## config.mk

```make
export PLATFORM = ihp-sg13g2
export DESIGN_NAME = cyclic_cache_req_splitter_flat
export DESIGN_NICKNAME = d
export VERILOG_FILES = /design/src/rtl/cyclic_cache_req_splitter_if.sv /design/src/rtl/cyclic_cache_req_splitter.sv /design/src/flat_wrapper.sv
export SDC_FILE = /design/constraint.sdc
export NUM_CORES = 1
export LEC_CHECK = 0
export ABC_AREA = 1
export BUFFER_PORTS_ARGS = -buffer_cell sg13g2_buf_1
export CORE_MARGIN = 25
export CORE_UTILIZATION = 30
export DETAILED_ROUTE_END_ITERATION = 8
export SLEW_MARGIN = 30
export SYNTH_ARGS = -nofsm -noshare
export SYNTH_HDL_FRONTEND = slang
export SYNTH_SLANG_ARGS = --single-unit
```

## constraint.sdc

```tcl
create_clock -name clk -period 2.45 [get_ports clk]
set_clock_uncertainty 0.05 [all_clocks]
set_input_delay 0.245 -clock clk [delete_from_list [all_inputs] [get_ports clk]]
set_output_delay 0.245 -clock clk [all_outputs]
set_load 0.05 [all_outputs]
```

## src/rtl/cyclic_cache_req_splitter_if.sv

```systemverilog
// Bundle of the burst request, word streams and cache user-port signals of the
// cyclic cache request splitter. "slave" is the splitter, "master" its environment.
interface cyclic_cache_req_splitter_if #(
    parameter int DW        = 32,
    parameter int AW        = 32,
    parameter int USER_DW   = 128,
    parameter int REQ_LEN_W = 8
);
    localparam int ULW = $clog2(USER_DW / DW);

    // Every valid/ready pair transfers exactly when both are 1 at a rising clk edge;
    // a source holds valid and its payload stable until that edge.
    logic                 req_valid;
    logic                 req_ready;
    logic                 req_we;
    logic [AW-1:0]        req_adr;
    logic [REQ_LEN_W-1:0] req_len;
    logic                 wd_valid;
    logic                 wd_ready;
    logic [DW-1:0]        wd_data;
    logic                 rd_valid;
    logic                 rd_ready;
    logic [DW-1:0]        rd_data;
    logic                 rd_last;
    logic                 busy;
    logic                 ready;
    logic                 user_re;
    logic                 user_we;
    logic [ULW-1:0]       user_len;
    logic [AW-1:0]        user_adr;
    logic [USER_DW-1:0]   user_wdat;
    logic [USER_DW-1:0]   user_rdat;
    logic                 user_rdat_vld;
    logic [2:0]           dbg_state;

    modport master (
        output req_valid, req_we, req_adr, req_len, wd_valid, wd_data, rd_ready,
               ready, user_rdat, user_rdat_vld,
        input  req_ready, wd_ready, rd_valid, rd_data, rd_last, busy, user_re,
               user_we, user_len, user_adr, user_wdat, dbg_state
    );

    modport slave (
        input  req_valid, req_we, req_adr, req_len, wd_valid, wd_data, rd_ready,
               ready, user_rdat, user_rdat_vld,
        output req_ready, wd_ready, rd_valid, rd_data, rd_last, busy, user_re,
               user_we, user_len, user_adr, user_wdat, dbg_state
    );
endinterface

```

## src/rtl/cyclic_cache_req_splitter.sv

```systemverilog
// Splits word-addressed bursts into USER_DW-aligned cache user-port chunks.
// Define CACHE_SPLIT_PERF_EN to add the perf_chunks/perf_stall counters.
module cyclic_cache_req_splitter #(
    parameter int DW           = 32,
    parameter int AW           = 32,
    parameter int USER_DW      = 128,
    parameter int USER_MAX_LEN = USER_DW / DW,
    parameter int REQ_LEN_W    = 8,
    parameter int RFIFO_DEPTH  = 4
) (
    input  logic clk,
    input  logic rstn,
`ifdef CACHE_SPLIT_PERF_EN
    input  logic        perf_clr,
    output logic [31:0] perf_chunks,
    output logic [31:0] perf_stall,
`endif
    cyclic_cache_req_splitter_if.slave bus
);
    localparam int BB   = $clog2(DW / 8);
    localparam int LB   = $clog2(USER_DW / 8);
    localparam int ULW  = $clog2(USER_MAX_LEN);
    localparam int CW   = $clog2(USER_MAX_LEN + 1);
    localparam int RW   = REQ_LEN_W + 1;
    localparam int FW   = $clog2(RFIFO_DEPTH);
    localparam int CNTW = $clog2(RFIFO_DEPTH + 1);

    localparam logic [2:0] IDLE      = 3'd0;
    localparam logic [2:0] RD_ISSUE  = 3'd1;
    localparam logic [2:0] WR_GATHER = 3'd2;
    localparam logic [2:0] WR_ISSUE  = 3'd3;
    localparam logic [2:0] RD_DRAIN  = 3'd4;

    logic [2:0]         state;
    logic               armed;
    logic [AW-1:0]      adr;
    logic [RW-1:0]      remaining;
    logic [RW-1:0]      total;
    logic [RW-1:0]      delivered;
    logic [USER_DW-1:0] pack;
    logic [CW-1:0]      gathered;
    logic [CNTW-1:0]    outstanding;
    logic [CNTW-1:0]    occupied;
    logic [CNTW-1:0]    credit;
    logic [FW-1:0]      wr_ptr;
    logic [FW-1:0]      rd_ptr;
    logic [FW-1:0]      iss_ptr;
    logic [ULW-1:0]     word_idx;
    logic [CW-1:0]      space;
    logic [CW-1:0]      chunk;
    logic [AW-1:0]      adr_next;
    logic               last_chunk;
    logic               issue_re;
    logic               issue_we;
    logic               req_fire;
    logic               rd_fire;
    logic               head_done;

    logic [USER_DW-1:0] fifo_data [RFIFO_DEPTH];
    logic [ULW-1:0]     fifo_len  [RFIFO_DEPTH];

    // A chunk ends at the remaining word count or at the next USER_DW line boundary.
    assign space      = CW'(USER_MAX_LEN) - CW'(adr[LB-1:BB]);
    assign chunk      = (remaining < RW'(space)) ? CW'(remaining) : space;
    assign adr_next   = adr + (AW'(chunk) << BB);
    assign last_chunk = (remaining == RW'(chunk));

    // Credit counts FIFO slots not yet claimed by buffered or in-flight returns.
    assign credit   = CNTW'(RFIFO_DEPTH) - occupied - outstanding;
    assign issue_re = (state == RD_ISSUE) && bus.ready && (credit != '0);
    assign issue_we = (state == WR_ISSUE) && bus.ready;

    assign req_fire  = bus.req_valid && bus.req_ready;
    assign rd_fire   = bus.rd_valid && bus.rd_ready;
    assign head_done = (word_idx == fifo_len[rd_ptr]);

    assign bus.req_ready = (state == IDLE) && armed;
    assign bus.wd_ready  = (state == WR_GATHER);
    assign bus.rd_valid  = (occupied != '0);
    assign bus.rd_data   = bus.rd_valid ? fifo_data[rd_ptr][int'(word_idx)*DW +: DW] : '0;
    assign bus.rd_last   = bus.rd_valid && (delivered == total - RW'(1));
    assign bus.busy      = (state != IDLE) || (outstanding != '0) || (occupied != '0);
    assign bus.user_re   = issue_re;
    assign bus.user_we   = issue_we;
    assign bus.user_len  = (issue_re || issue_we) ? ULW'(chunk - CW'(1)) : '0;
    assign bus.user_adr  = (issue_re || issue_we) ? adr : '0;
    assign bus.user_wdat = pack;
    assign bus.dbg_state = state;

    always_ff @(posedge clk or negedge rstn) begin
        if (!rstn) begin
            state       <= IDLE;
            armed       <= 1'b0;
            adr         <= '0;
            remaining   <= '0;
            total       <= '0;
            delivered   <= '0;
            pack        <= '0;
            gathered    <= '0;
            outstanding <= '0;
            occupied    <= '0;
            wr_ptr      <= '0;
            rd_ptr      <= '0;
            iss_ptr     <= '0;
            word_idx    <= '0;
        end else begin
            armed <= 1'b1;

            if (rd_fire) begin
                delivered <= delivered + RW'(1);
                if (head_done) begin
                    rd_ptr   <= rd_ptr + FW'(1);
                    word_idx <= '0;
                end else begin
                    word_idx <= word_idx + ULW'(1);
                end
            end

            case (state)
                IDLE: begin
                    if (req_fire) begin
                        adr       <= bus.req_adr & ~AW'((1 << BB) - 1);
                        remaining <= RW'(bus.req_len) + RW'(1);
                        total     <= RW'(bus.req_len) + RW'(1);
                        delivered <= '0;
                        gathered  <= '0;
                        pack      <= '0;
                        state     <= bus.req_we ? WR_GATHER : RD_ISSUE;
                    end
                end
                RD_ISSUE: begin
                    if (issue_re) begin
                        adr       <= adr_next;
                        remaining <= remaining - RW'(chunk);
                        if (last_chunk) state <= RD_DRAIN;
                    end
                end
                RD_DRAIN: begin
                    if (rd_fire && bus.rd_last) state <= IDLE;
                end
                WR_GATHER: begin
                    if (bus.wd_valid) begin
                        pack[int'(gathered)*DW +: DW] <= bus.wd_data;
                        gathered <= gathered + CW'(1);
                        if (gathered + CW'(1) == chunk) state <= WR_ISSUE;
                    end
                end
                WR_ISSUE: begin
                    if (issue_we) begin
                        adr       <= adr_next;
                        remaining <= remaining - RW'(chunk);
                        pack      <= '0;
                        gathered  <= '0;
                        state     <= last_chunk ? IDLE : WR_GATHER;
                    end
                end
                default: state <= IDLE;
            endcase

            if (issue_re) iss_ptr <= iss_ptr + FW'(1);
            if (bus.user_rdat_vld) wr_ptr <= wr_ptr + FW'(1);

            case ({issue_re, bus.user_rdat_vld})
                2'b10:   outstanding <= outstanding + CNTW'(1);
                2'b01:   outstanding <= outstanding - CNTW'(1);
                default: outstanding <= outstanding;
            endcase

            case ({bus.user_rdat_vld, rd_fire && head_done})
                2'b10:   occupied <= occupied + CNTW'(1);
                2'b01:   occupied <= occupied - CNTW'(1);
                default: occupied <= occupied;
            endcase
        end
    end

    // The length is parked in the slot reserved at issue; returns arrive in issue order.
    always_ff @(posedge clk) begin
        if (bus.user_rdat_vld) fifo_data[wr_ptr] <= bus.user_rdat;
        if (issue_re) fifo_len[iss_ptr] <= ULW'(chunk - CW'(1));
    end

`ifdef CACHE_SPLIT_PERF_EN
    logic chunk_pending;
    assign chunk_pending = (state == RD_ISSUE) || (state == WR_ISSUE);

    always_ff @(posedge clk or negedge rstn) begin
        if (!rstn) begin
            perf_chunks <= '0;
            perf_stall  <= '0;
        end else if (perf_clr) begin
            perf_chunks <= '0;
            perf_stall  <= '0;
        end else begin
            if ((issue_re || issue_we) && (perf_chunks != '1)) perf_chunks <= perf_chunks + 32'd1;
            if (chunk_pending && !(issue_re || issue_we) && (perf_stall != '1))
                perf_stall <= perf_stall + 32'd1;
        end
    end
`endif
endmodule
```

## src/flat_wrapper.sv

```systemverilog
// flat-port wrapper written by rule: the top's interface ports become plain ports
module cyclic_cache_req_splitter_flat 
#(
    parameter int DW           = 32,
    parameter int AW           = 32,
    parameter int USER_DW      = 128,
    parameter int USER_MAX_LEN = USER_DW / DW,
    parameter int REQ_LEN_W    = 8,
    parameter int RFIFO_DEPTH  = 4
)
  (clk, rstn, bus_req_valid, bus_req_we, bus_req_adr, bus_req_len, bus_wd_valid, bus_wd_data, bus_rd_ready, bus_ready, bus_user_rdat, bus_user_rdat_vld, bus_req_ready, bus_wd_ready, bus_rd_valid, bus_rd_data, bus_rd_last, bus_busy, bus_user_re, bus_user_we, bus_user_len, bus_user_adr, bus_user_wdat, bus_dbg_state);
  cyclic_cache_req_splitter_if #(.DW(DW), .AW(AW), .USER_DW(USER_DW), .REQ_LEN_W(REQ_LEN_W)) bus_i ();
  input  logic clk;
  input  logic rstn;
  input wire logic [$bits(bus_i.req_valid)-1:0] bus_req_valid;
  input wire logic [$bits(bus_i.req_we)-1:0] bus_req_we;
  input wire logic [$bits(bus_i.req_adr)-1:0] bus_req_adr;
  input wire logic [$bits(bus_i.req_len)-1:0] bus_req_len;
  input wire logic [$bits(bus_i.wd_valid)-1:0] bus_wd_valid;
  input wire logic [$bits(bus_i.wd_data)-1:0] bus_wd_data;
  input wire logic [$bits(bus_i.rd_ready)-1:0] bus_rd_ready;
  input wire logic [$bits(bus_i.ready)-1:0] bus_ready;
  input wire logic [$bits(bus_i.user_rdat)-1:0] bus_user_rdat;
  input wire logic [$bits(bus_i.user_rdat_vld)-1:0] bus_user_rdat_vld;
  output wire logic [$bits(bus_i.req_ready)-1:0] bus_req_ready;
  output wire logic [$bits(bus_i.wd_ready)-1:0] bus_wd_ready;
  output wire logic [$bits(bus_i.rd_valid)-1:0] bus_rd_valid;
  output wire logic [$bits(bus_i.rd_data)-1:0] bus_rd_data;
  output wire logic [$bits(bus_i.rd_last)-1:0] bus_rd_last;
  output wire logic [$bits(bus_i.busy)-1:0] bus_busy;
  output wire logic [$bits(bus_i.user_re)-1:0] bus_user_re;
  output wire logic [$bits(bus_i.user_we)-1:0] bus_user_we;
  output wire logic [$bits(bus_i.user_len)-1:0] bus_user_len;
  output wire logic [$bits(bus_i.user_adr)-1:0] bus_user_adr;
  output wire logic [$bits(bus_i.user_wdat)-1:0] bus_user_wdat;
  output wire logic [$bits(bus_i.dbg_state)-1:0] bus_dbg_state;
  assign bus_i.req_valid = bus_req_valid;
  assign bus_i.req_we = bus_req_we;
  assign bus_i.req_adr = bus_req_adr;
  assign bus_i.req_len = bus_req_len;
  assign bus_i.wd_valid = bus_wd_valid;
  assign bus_i.wd_data = bus_wd_data;
  assign bus_i.rd_ready = bus_rd_ready;
  assign bus_i.ready = bus_ready;
  assign bus_i.user_rdat = bus_user_rdat;
  assign bus_i.user_rdat_vld = bus_user_rdat_vld;
  assign bus_req_ready = bus_i.req_ready;
  assign bus_wd_ready = bus_i.wd_ready;
  assign bus_rd_valid = bus_i.rd_valid;
  assign bus_rd_data = bus_i.rd_data;
  assign bus_rd_last = bus_i.rd_last;
  assign bus_busy = bus_i.busy;
  assign bus_user_re = bus_i.user_re;
  assign bus_user_we = bus_i.user_we;
  assign bus_user_len = bus_i.user_len;
  assign bus_user_adr = bus_i.user_adr;
  assign bus_user_wdat = bus_i.user_wdat;
  assign bus_dbg_state = bus_i.dbg_state;
  cyclic_cache_req_splitter #(.DW(DW), .AW(AW), .USER_DW(USER_DW), .USER_MAX_LEN(USER_MAX_LEN), .REQ_LEN_W(REQ_LEN_W), .RFIFO_DEPTH(RFIFO_DEPTH)) u_core (.clk(clk), .rstn(rstn), .bus(bus_i));
endmodule
```

==> results.md, run 1 <==
Placement:
- The port buffer count is 407.
- The global placer's final weighted congestion is 0.498.
- The cell area after placement is 73200 µm².
- After legalization and detailed placement, the total HPWL measured 131 mm.
- Timing analysis after detailed placement gives a worst setup slack of 3.16 ps.
- The total instance count after detailed placement is 5259.

Power and ir drop:
- The proportion of power drawn by combinational gates is 0.341.
- The share of total power dissipated in sequential elements is 0.462.
- The power density normalized to cell area is 657 nW/µm².
- The design draws 52500 µW.
- The internal portion of the total power is 36000 µW.
- The clock network fraction of total power is 0.197.
- The worst voltage drop across the vdd grid is 0.0383 V.
- The leakage power is 8.56 µW.
- The switching portion of total power is 0.314.
- The net switching power is 16500 µW.

Synthesis:
- The biggest area contributor in the post-synthesis netlist is sg13g2_dfrbpq_1.
- A synthesized cell averages 15.4 µm².
- The sequential-to-total area share from yosys stat is 0.561.
- The share of synthesized area in the top cell type comes to 0.561.
- Synthesis handed over a netlist of 4119 instances.
- The netlist uses 32 different library cells.
- Yosys attributes the largest share of cell area to sg13g2_dfrbpq_1, sg13g2_o21ai_1, sg13g2_nand2_1.
- The number of synthesized register bits is 726.
- The post-synthesis instance area is 63400 µm².
- For this run, the number of Yosys warnings is 1.

Layout:
- The top cell types in the final layout, fill and taps aside, are sg13g2_o21ai_1, sg13g2_buf_1, sg13g2_dfrbpq_1.
- The summed area of non-filler cells in the final layout is 80000 µm².
- The antenna cell count is 0.
- Leaving out fill and tap cells, the most frequent cell in the layout is sg13g2_o21ai_1.
- The count of placed standard cells in the final layout, fillers left out is 5467.
- In the final layout, the share of cells above drive strength 1 is 0.0626.
- The count of nets after finishing is 5671.
- The area growth from synthesis to layout is 26.1%.

Clock network:
- Counting the buffers created by CTS gives 108.
- Clock-pin slew was measured on the worst setup and hold paths at 20 ps.
- TritonCTS built the clock tree.
- The root buffer cell is sg13g2_buf_16.
- Counting every sink on the clock net gives 726.
- The maximum clock path buffer count is 3.
- The clock latency on the worst-skew pair is 350 ps.
- The clock tree synthesis step divided the H-tree into 4 levels.

Floorplanning:
- The die extent in x is 510 µm.
- The number of placement rows is 121.
- The floorplan die height is 510 µm.
- For this configuration, the core starts out at a cell density of 0.302.
- The I/O pin count is 412.
- The placeable core region is 210000 µm².
- The tap cell count is 0.
- The area enclosed by the die boundary is 260000 µm².

Global route:
- The number of global-route vias before repair is 31500.
- The first global-routing pass estimated 237 mm of wire.
- The total overflow reported by the global router is 0.
- Entering global routing, the biggest net connects 17 pins.
- The overall track demand over capacity in global routing is 0.0789.
- The initial antenna violation count is 4.

Worst hold path:
- The cell count of the worst hold path is 3.
- The critical hold path startpoint is bus_req_adr[11].
- The worst min-delay path endpoint is u_core.adr[11].
- The worst hold path belongs to the class in -> reg.

Detailed routing:
- The number of DRC markers after the initial detailed-route iteration is 1839.
- The uppermost layer routed is Metal5.
- The average via count per standard cell is 5.81.
- The detailed router put a total of 88.2 mm of wire on Metal2.
- The total via count in the routed design is 31800.
- In the routed design, unresolved DRC markers number 0.
- The total detailed-routing wirelength is 164 mm.
- The amount of wire on Metal3 after detailed routing is 70.3 mm.
- Dividing the detail-routed wire length by the instance count gives 30.1 µm.
- Once detail routing completed, the nets flagged for antenna violations numbered 0.
- The Metal4 wire length is 5.91 mm.
- For this run, the detailed router's first-pass iteration total came to 5.

Timing:
- The fmax is 400 MHz.
- After layout, the worst setup slack is -48.5 ps.
- Setup violations remaining at the end of the flow were counted as 5.
- The count of final hold-check violations is 0.
- The number of slew-limit violations in the final report came to 0.
- The number of max-fanout violations in the final report was 1.
- The slew of the pin with the lowest slew margin is 625 ps.
- The final sum of negative setup slack is -147 ps.
- The relative slew slack is 0.751.
- Setup repair after global routing could not meet its margin everywhere.
- After layout, the minimum clock period comes to 2500 ps.
- Dividing the final minimum period by the clock period gives 1.02.

Critical path:
- STA puts the critical path data required time at 2610 ps.
- The kind of end point of the critical path is a register.
- The launching point of the worst reg2reg path is u_core.adr[3].
- The element type at the critical path start is a register.
- At the worst endpoint, the arrival time is 2660 ps.
- In this run the critical register-to-register path is captured at u_core.adr[30].
- The critical path is of the reg -> reg type.
- The setup slack of the worst register-to-register path is -50 ps.
- In this run the worst path has a maximum fanout of 5.
- The cell count of the worst reg-to-reg path is 17.

Status:
- The final reports fail on fanout limit, setup timing.
- The run finished, with violations left.

Flow run:
- The number of maximum-capacitance violations is 0.
-- sequential cells by signal (all words and copies together), names as in the netlist, 3 cells and up --
| signal | cells |
|---|---|
| u_core.fifo_data | 512 |
| u_core.bus.user_wdat | 128 |
| u_core.adr | 30 |
| u_core.delivered | 9 |
| u_core.remaining | 9 |
| u_core.total | 9 |
| u_core.fifo_len | 8 |
| u_core.bus.dbg_state | 3 |
| u_core.gathered | 3 |
| u_core.occupied | 3 |
| u_core.outstanding | 3 |
-- critical path, stage by stage, from the launching register on --
cell and delay [ps]:
sg13g2_dfrbpq_2 220, sg13g2_xnor2_1 160, sg13g2_buf_1 130, sg13g2_xnor2_1 130, sg13g2_nand2_2 80, sg13g2_nand2_2 60, sg13g2_nand3_1 120, sg13g2_nand3_1 90
sg13g2_nand4_1 180, sg13g2_nor3_2 150, sg13g2_nand4_1 190, sg13g2_nor3_2 140, sg13g2_nand4_1 130, sg13g2_buf_2 120, sg13g2_nor3_2 160, sg13g2_xor2_1 140
sg13g2_nor2_1 50, sg13g2_o21ai_1 80
-- power by group through the flow --
stage | combinational (µW) | clock, µW | sequential, µW
2_1_floorplan | 10400 | 0 | 24200
3_3_place_gp | 17200 | 0 | 24300
3_5_place_dp | 17500 | 0 | 24400
4_1_cts | 17700 | 10400 | 24200
5_1_grt | 19700 | 10800 | 24600
6_report | 17900 | 10300 | 24300
-- worst max path at each step --
stage / end / slack, ps / depth (start not counted) / from
2_1_floorplan: u_core.remaining[6] / 3 / 16 / u_core.bus.dbg_state[2]
3_3_place_gp: u_core.adr[31] / 20 / 18 / u_core.adr[3]
3_5_place_dp: u_core.adr[29] / 3 / 17 / u_core.adr[3]
4_1_cts: bus_rd_data[24] / 1 / 8 / u_core.word_idx[0]
5_1_grt: u_core.adr[31] / -240 / 18 / u_core.adr[3]
6_report: u_core.adr[30] / -50 / 17 / u_core.adr[3]
-- synthesized netlist by cell type, drive strengths merged --
cell type,count
buf,312
a22oi,10
nand4,6
and2,4
xor2,13
nor3,44
a221oi,1
mux2,2
a21o,27
and3,1
nor2b,14
inv,422
nand3b,4
nand2,689
nor4,22
nor2,132
tiehi,1
a21oi,311
nand2b,276
nand3,225
dfrbpq,726
xnor2,41
o21ai,835
tielo,1
-- cell type report --
cell class,instances,area [µm²]
clock buffer,113,5130
clock inverter,1,7.26
fill,13300,130000
inverter,422,2300
multi-input combinational,2657,23400
sequential,726,35600
tie,523,3800
timing repair buffer,1025,9840
-- what timing repair did --
item,in CTS,in global routing
setup buffers,4,15
hold buffers,75,0
pin swaps,3,17
endpoints found under the hold margin,222,0
setup endpoints to repair,33,46
resized for setup,5,55
-- kinds of logic after synthesis --
| kind of cell | Yosys count | synth area share |
|---|---|---|
| compound gates | 1184 | 0.171 |
| xor+xnor | 54 | 0.0124 |
| buf+inv | 734 | 0.0734 |
| flops | 726 | 0.561 |
| mux | 2 | 0.000572 |
| other cells | 2 | 0.000229 |
| simple gates | 1417 | 0.181 |
-- stage by stage --
step | utilization | hold WS [ps]
after global routing | 0.381 | 8.89
final | 0.381 | 69.1
after CTS | 0.379 | 0.173
after detailed placement | 0.349 | 227
after floorplan | - | 212
after global placement | 0.349 | 223
-- metal layers --
| metal | global-route usage | up-vias |
|---|---|---|
| Metal5 | 0 | - |
| Metal4 | 0.00128 | 4 |
| Metal3 | 0.124 | 707 |
| Metal2 | 0.197 | 14900 |
| Metal1 | - | 16200 |
No activity file was read; power rests on OpenSTA's default activity.
==> inputs of run 2 (changes only) <==
--- a/constraint.sdc
+++ b/constraint.sdc
@@ -3,3 +3,3 @@
 set_input_delay 0.245 -clock clk [delete_from_list [all_inputs] [get_ports clk]]
 set_output_delay 0.245 -clock clk [all_outputs]
-set_load 0.05 [all_outputs]
+set_load 0.1 [all_outputs]
==> run 2 against run 1 <==
Net effect: the run ends with fanout limit unresolved; sequential share of layout area grew 0.34 points; wire length shrank 1.4%; fmax grew 3.8%; final area shrank 0.75%; utilization shrank 0.29 points; sequential cell count is the same; global-route usage shrank 0.071 points; worst hold slack gained 18 ps; sequential power is essentially flat; die area is the same; cell count shrank 0.93%; clock power is essentially flat; critical endpoint unchanged; highest routed layer unchanged.
==> results.md, run 2 (synthesis gave the netlist of run 1 again) <==
Status:
- The flow ran to the end, but the final reports show violations.
- The checks that failed: fanout limit.

Detailed routing:
- For this block, the via count after detailed routing is 31200.
- In the routed layout, each cell is associated on average with a via count of 5.76.
- The average wire per cell in the routed design is 29.9 µm.
- The routed design has 162 mm of wire.
- Once detail routing completed, the nets flagged for antenna violations numbered 0.
- The detailed-router iteration count before antenna repair is 5.
- Summed over all nets, wire length on Metal3 after detailed routing comes to 69.4 mm.
- For this block, the initial DRC count from the detailed router was 1866.
- The wire length on Metal2 is 85.8 mm.
- Wire segments on Metal4 add up to 6.84 mm in the final route.
- For this run, design rule violations remaining after detail routing come to 0.

Critical path:
- On the critical path, the stage with the largest delay is an instance of sg13g2_dfrbpq_2.
- The worst setup path is captured at a register.
- On the worst path, the slowest cell contributes a delay of 210 ps.
- The worst setup path is launched from a register.
- For the worst setup path, the data required time is 2620 ps.
- Together, buffers and inverters on the worst path number 3.
- The endpoint arrival time on the critical path is 2580 ps.
- The top cell family by delay on the critical path is simple AND/OR/NAND/NOR gates.
- The critical path is of the reg -> reg type.
- The highest fanout seen on the critical path is 5.
- Walking the worst path, the cells encountered are xnor2_1 -> nand3_1 -> nand2_2 -> nor2b_2 -> nand2_2 -> nand3_1 -> nand3_1 -> nand4_1 -> buf_2 -> nor3_2 -> nand4_1 -> buf_2 -> nor3_2 -> nand4_1 -> buf_2 -> nor3_2 -> xor2_1 -> nor2_1 -> o21ai_1.

Timing:
- The total setup violations reported at the end of the flow is 0.
- The relative slew slack is 0.663.
- The number of max-fanout violations in the final report was 1.
- Setup repair after global routing could not meet its margin everywhere.
- The worst-case hold slack is 87.1 ps.
- The number of slew-limit violations in the final report is 0.
- The final period utilization is 0.983.
- The worst path needs 2410 ps of the cycle, external delays included.
- For the pin with the worst max-slew slack, the measured transition is 846 ps.
- The fmax is 415 MHz.
- The count of final hold-check violations is 0.

Placement:
- Port buffering added 407 buffers.
- Routability-driven placement finished with a final weighted congestion of 0.504.
- The cell area after placement is 73300 µm².
- Summed over all nets, the half-perimeter wirelength after detailed placement is 130 mm.

Floorplanning:
- The number of placement rows is 121.
- The starting utilization of the core area is 0.302.
- For this design the top-level I/O count stands at 412.
- The floorplan step defined a core boundary enclosing 210000 µm².
- The die extent in x is 510 µm.
- The die covers 260000 µm².
- The die is 510 µm tall.
- The flow inserted 0 tap cells.

Worst hold path:
- The tightest min-delay check is of the in -> reg type.

Global route:
- The largest net degree at the start of global routing is 17.
- The number of global-route vias before repair came to 31000.
- Summed over all layers, the global routing overflow is 0.
- The initial antenna violation count is 3.
- The global-route wire length before repair is 234 mm.
- The overall track demand over capacity in global routing is 0.0782.

Power and ir drop:
- The worst voltage drop across the vdd grid is 0.0283 V.
- Summing internal, switching and leakage power gives 54400 µW.
- For this design the ratio of total power to cell area is 685 nW/µm².
- The leakage power is 8.60 µW.

Clock network:
- The root buffer cell is sg13g2_buf_16.
- The number of H-tree levels is 4.
- In this run, CTS created clock tree buffers numbering 108.
- CTS saw 726 sinks.
- After clock tree synthesis, the clock-pin slew on the worst setup and hold paths is 30 ps.
- At the later pin of the worst-skew pair, clock insertion delay measures 350 ps.
- The maximum clock path buffer count is 3.
- TritonCTS built the clock tree.

Layout:
- Once layout is complete, the utilization of the core stands at 0.378.
- In the layout the commonest cells are sg13g2_o21ai_1, sg13g2_buf_1, sg13g2_dfrbpq_1.
- The layout cell share with drive strength beyond 1 is 0.0739.
- The flip-flop count of the largest register after layout is 512.
- The commonest non-fill, non-tap cell in the layout is sg13g2_o21ai_1.
- The register name with the most flops is u_core.fifo_data.
- The summed area of non-filler cells in the final layout is 79400 µm².
- Relative to the synthesized area, the layout overhead comes to 25.2%.
- After the last flow step, the layout net total stands at 5618.
- After filler insertion, the fill cell instance count of the layout stands at 13200.

Flow run:
- Across the run, the number of max-cap violations was 0.
run 2: cell types whose count changed in the layout (fill, tap and decap cells not counted), sizes merged:
cell         delta
dlygate4sd3    -49
buf             -4
antennanp       +1
inv             +1
run 2: layer usage:
metal   vias to the layer above  track usage  part of all wire
Metal1                    16100            -                 -
Metal2                    14400        0.192              0.53
Metal3                      717        0.123              0.43
Metal4                        9      0.00421             0.042
Metal5                        -            0           0.00049
run 2: path summary, 6_finish.rpt:
kind                       cells past startpoint  slack (ps)                     from                       end
setup reg to reg                              19          40            u_core.adr[3]            u_core.adr[30]
hold / removal                                 3          90        bus_user_rdat[15]   u_core.fifo_data[3][15]
min in group asynchronous                      2         350                     rstn  u_core.bus.user_wdat[70]
max in group asynchronous                      4        1400                     rstn        u_core.occupied[1]
setup / recovery                              19          40            u_core.adr[3]            u_core.adr[30]
hold reg to reg                                2         230  u_core.fifo_data[1][18]   u_core.fifo_data[1][18]
run 2: through the flow:
step | std cells | setup WS, ps | setup TNS, ps
2_1_floorplan | 4640 | -0.283 | -0.283
3_3_place_gp | 5254 | 82.1 | 0
3_5_place_dp | 5254 | 3.78 | 0
4_1_cts | 5391 | 2.57 | 0
5_1_grt | 5416 | -114 | -615
6_report | 5416 | 41.9 | 0
run 2: report_power, final:
part           switching (µW)  internal [µW]
Combinational           13000           6760
Clock                    3660           6700
Sequential               1640          22600
run 2: cell type report:
| class | instances | area, µm² | area share |
|---|---|---|---|
| Clock inverter | 2 | 10.9 | 0.000137 |
| Clock buffer | 113 | 5130 | 0.0646 |
| Antenna cell | 1 | 5.44 | 0.0000686 |
| Multi-Input combinational cell | 2657 | 23600 | 0.297 |
| Sequential cell | 726 | 35600 | 0.448 |
| Inverter | 422 | 2310 | 0.0290 |
| Tie cell | 523 | 3800 | 0.0478 |
| Timing Repair Buffer | 972 | 8960 | 0.113 |
run 2: timing repair:
| action | CTS | global route |
|---|---|---|
| endpoints found under the setup margin | 26 | 61 |
| setup buffers | 1 | 19 |
| resized for setup | 21 | 49 |
| hold buffers | 21 | 5 |
| endpoints found under the hold margin | 39 | 11 |
| pin swaps | 1 | 17 |
run 2: worst reg2reg max path, stage by stage (launching register included):
cell and delay [ps]:
sg13g2_dfrbpq_2 210, sg13g2_xnor2_1 190, sg13g2_nand3_1 190, sg13g2_nand2_2 80, sg13g2_nor2b_2 50, sg13g2_nand2_2 70
sg13g2_nand3_1 110, sg13g2_nand3_1 80, sg13g2_nand4_1 100, sg13g2_buf_2 120, sg13g2_nor3_2 80, sg13g2_nand4_1 110
sg13g2_buf_2 110, sg13g2_nor3_2 80, sg13g2_nand4_1 100, sg13g2_buf_2 120, sg13g2_nor3_2 170, sg13g2_xor2_1 150
sg13g2_nor2_1 50, sg13g2_o21ai_1 80
==> inputs of run 3 (changes only) <==
Settings changed: ABC_CLOCK_PERIOD_IN_PS from default to 2450, REMOVE_ABC_BUFFERS from default to 1.
==> run 3 against run 2 <==
Net effect: the run ends with fanout limit, setup timing unresolved; wire length down 9.0%; global-route usage down 0.66 points; sequential cell count unchanged; fmax down 5.4%; worst setup slack worse by 140 ps; critical path depth down 2; utilization up 0.24 points; via count down 0.93%; worst hold slack worse by 5.9 ps; power down 1.8%; largest cell class unchanged.
==> results.md, run 3 (synthesis gave the netlist of run 1 again) <==
Timing:
- The number of slew-limit violations in the final report is 0.
- The count of final hold-check violations came to 0.
- The worst-case hold slack is 81.1 ps.
- The fmax is 393 MHz.
- Adding up every negative setup slack in the final design gives -566 ps.
- Of the available clock period, the critical path in the final layout requires 1.04.
- The number of max-fanout violations in the final report is 1.
- Setup repair after global routing could not meet its margin everywhere.
- Headroom to the max-slew limit came out at 0.783.
- For the pin with the worst max-slew slack, the measured transition is 544 ps.
- Counting I/O delays and the setup requirement, the final critical path takes 2550 ps.
- Setup violations remaining at the end of the flow were counted as 9.
- Once routing completed, OpenROAD measured the worst setup slack at -96.4 ps.

Critical path:
- The required time of the critical path is 2640 ps.
- The element type at the critical path start is a register.
- In this run the critical register-to-register path is captured at u_core.adr[30].
- The cell type of the slowest stage on the worst timing path is sg13g2_dfrbpq_1.
- The kind of end point of the critical path is a register.
- The count of buffer and inverter cells on the critical path is 2.
- On the worst path, the slowest cell contributes a delay of 250 ps.
- The beginning of the critical path is u_core.adr[3].
- The top cell family by delay on the critical path is simple AND/OR/NAND/NOR gates.
- The setup slack of the worst register-to-register path is -100 ps.
- The worst setup path is of the reg -> reg kind.
- The critical path goes through xnor2_1 -> buf_1 -> xnor2_1 -> nand2_2 -> nand2_2 -> nand3_1 -> nand3_1 -> nand4_1 -> nor3_2 -> nand4_1 -> nor3_2 -> nand4_1 -> buf_2 -> nor3_2 -> xor2_1 -> nor2_1 -> o21ai_1.
- The launching point of the worst reg2reg path is u_core.adr[3].
- Of all nets on the critical path, the largest fanout is 5.
- STA puts the critical path data arrival time at 2740 ps.
- The cell count of the worst reg-to-reg path is 17.

Placement:
- Counting tap cells, the placed design contains a total of 5234 instances.
- Routability-driven placement finished with a final weighted congestion of 0.506.
- The cell area after placement is 72800 µm².
- After legalization and detailed placement, the total HPWL measured 114 mm.
- Buffers placed on the I/O ports in this run total 407.

Layout:
- The commonest non-fill, non-tap cell in the layout is sg13g2_o21ai_1.
- The area growth from synthesis to layout is 26.0%.
- In the final layout, the share of cells above drive strength 1 is 0.0521.
- The summed area of non-filler cells in the final layout is 79900 µm².
- The number of antenna diodes in the final layout is 0.
- The register name with the most flops is u_core.fifo_data.
- In the layout the commonest cells are sg13g2_o21ai_1, sg13g2_buf_1, sg13g2_dfrbpq_1.
- The register with the most flip-flops in the layout has 512 of them.
- The count of nets after finishing is 5674.
- The count of placed standard cells in the final layout, fillers left out is 5471.

Worst hold path:
- For hold timing, the worst endpoint is u_core.fifo_data[3][33].
- The tightest min-delay check is of the in -> reg type.
- The cell count of the worst hold path is 3.
- The critical hold path startpoint is bus_user_rdat[33].

Clock network:
- The clock transition at the registers of the reported paths is 30 ps.
- The cell sitting at the root of the clock tree is a sg13g2_buf_16.
- The clock net sink count is 726.
- TritonCTS built the clock tree.
- The longest clock path from root to sink contains 3 buffers.
- CTS built an H-tree with a depth of 4.
- Clock latency on the worst-skew pair, taken at its later pin, is 370 ps.
- The number of clock buffers inserted by TritonCTS is 108.

Detailed routing:
- After detailed routing, the number of vias per cell comes to 5.65.
- The number of DRC markers after the initial detailed-route iteration is 1500.
- The average wire per cell in the routed design is 27.0 µm.
- The final route contains 30900 vias.
- The detail route stage leaves a number of antenna-violating nets equal to 0.
- The total detailed-routing wirelength is 148 mm.
- Before antenna repair, the detailed router went through 5 iterations.
- The post-route DRC violation count is 0.

Power and ir drop:
- The internal power consumption is 35800 µW.
- The share of total power dissipated in combinational logic is 0.353.
- In this run the static leakage power is 8.55 µW.
- The power density normalized to cell area is 669 nW/µm².
- The worst-case IR drop observed on VDD is 0.0145 V.
- The analysis attributes to net switching a power of 17600 µW.
- The sequential cell fraction of total power is 0.454.
- Of the total power, the share spent switching nets is 0.329.
- The design draws 53400 µW.
- Of the total power, the clock network draws 0.193.

Status:
- The final reports fail on fanout limit, setup timing.
- The run finished, with violations left.

Global route:
- For this run, the total global-route usage over all layers was measured as 0.0716.
- The first global-routing pass estimated 220 mm of wire.
- Entering global routing, the biggest net connects 17 pins.
- The total overflow reported by the global router is 0.
- The number of global-route vias before repair is 30900.
- The initial antenna violation count was 1.

Flow run:
- The number of maximum-capacitance violations is 0.

Floorplanning:
- The floorplan die height is 510 µm.
- The die covers 260000 µm².
- The starting utilization of the core area is 0.302.
- The number of placement rows is 121.
- 412 I/O pins were placed.
- From left edge to right edge, the die measures 510 µm.
- The placeable core region is 210000 µm².
- The tap cell count is 0.
[run 3: cell count changes in the layout (fill, tap and decap cells not counted), sizes merged]
cell         previous run  this run
antennanp               1         0
buf                  1059      1039
dlygate4sd3            26       102
[run 3: worst max-delay path by stage]
stage / end / slack [ps] / depth (start not counted)
after floorplan: bus_rd_data[30] / -4810 / 6
after global placement: u_core.adr[31] / 80 / 19
after detailed placement: u_core.adr[28] / 9 / 16
after CTS: bus_user_len[1] / 4 / 11
after global routing: u_core.adr[30] / -230 / 17
final: u_core.adr[30] / -100 / 17
[run 3: final cells by class]
| type | count | area (µm²) |
|---|---|---|
| tie cells | 523 | 3800 |
| multi-input cells | 2657 | 23300 |
| clock inverters | 2 | 10.9 |
| flip-flops and latches | 726 | 35600 |
| fillers | 13300 | 130000 |
| inverters | 422 | 2310 |
| clock buffers | 113 | 5130 |
| repair buffers | 1028 | 9810 |
[run 3: metrics by stage]
step / utilization / setup WS (ps)
after floorplan: - / -4810
after global placement: 0.347 / 76.3
after detailed placement: 0.347 / 9.38
after CTS: 0.376 / 3.96
after global routing: 0.381 / -226
final: 0.381 / -96.4
[run 3: what timing repair did]
action	CTS	global route
hold buffers	58	44
setup endpoints to repair	37	76
setup buffers	3	17
endpoints found under the hold margin	157	85
resized for setup	10	27
pin swaps	2	17
[run 3: routing by layer]
| metal | track usage | vias to the layer above | wire [µm] |
|---|---|---|---|
| Metal2 | 0.182 | 14100 | 81900 |
| Metal4 | 0.00217 | 2 | 4520 |
| Metal5 | 0 | - | 12 |
| Metal1 | - | 16200 | - |
| Metal3 | 0.109 | 582 | 61200 |
[run 3: power by group through the flow]
stage                     clock network (µW)  registers [µW]  logic, µW
after CTS                              10400           24300      18800
after global routing                   10900           24600      20800
after floorplan                            0           25000      12200
after global placement                     0           24300      18300
final                                  10300           24200      18900
after detailed placement                   0           24400      18600
[run 3: worst register-to-register path, delay by kind of cell, from the launching register on]
family | cells | stage delay [ps]
buf+inv | 2 | 260
simple gates | 11 | 1320
compound gates | 1 | 80
xor+xnor | 3 | 460
flops | 1 | 250
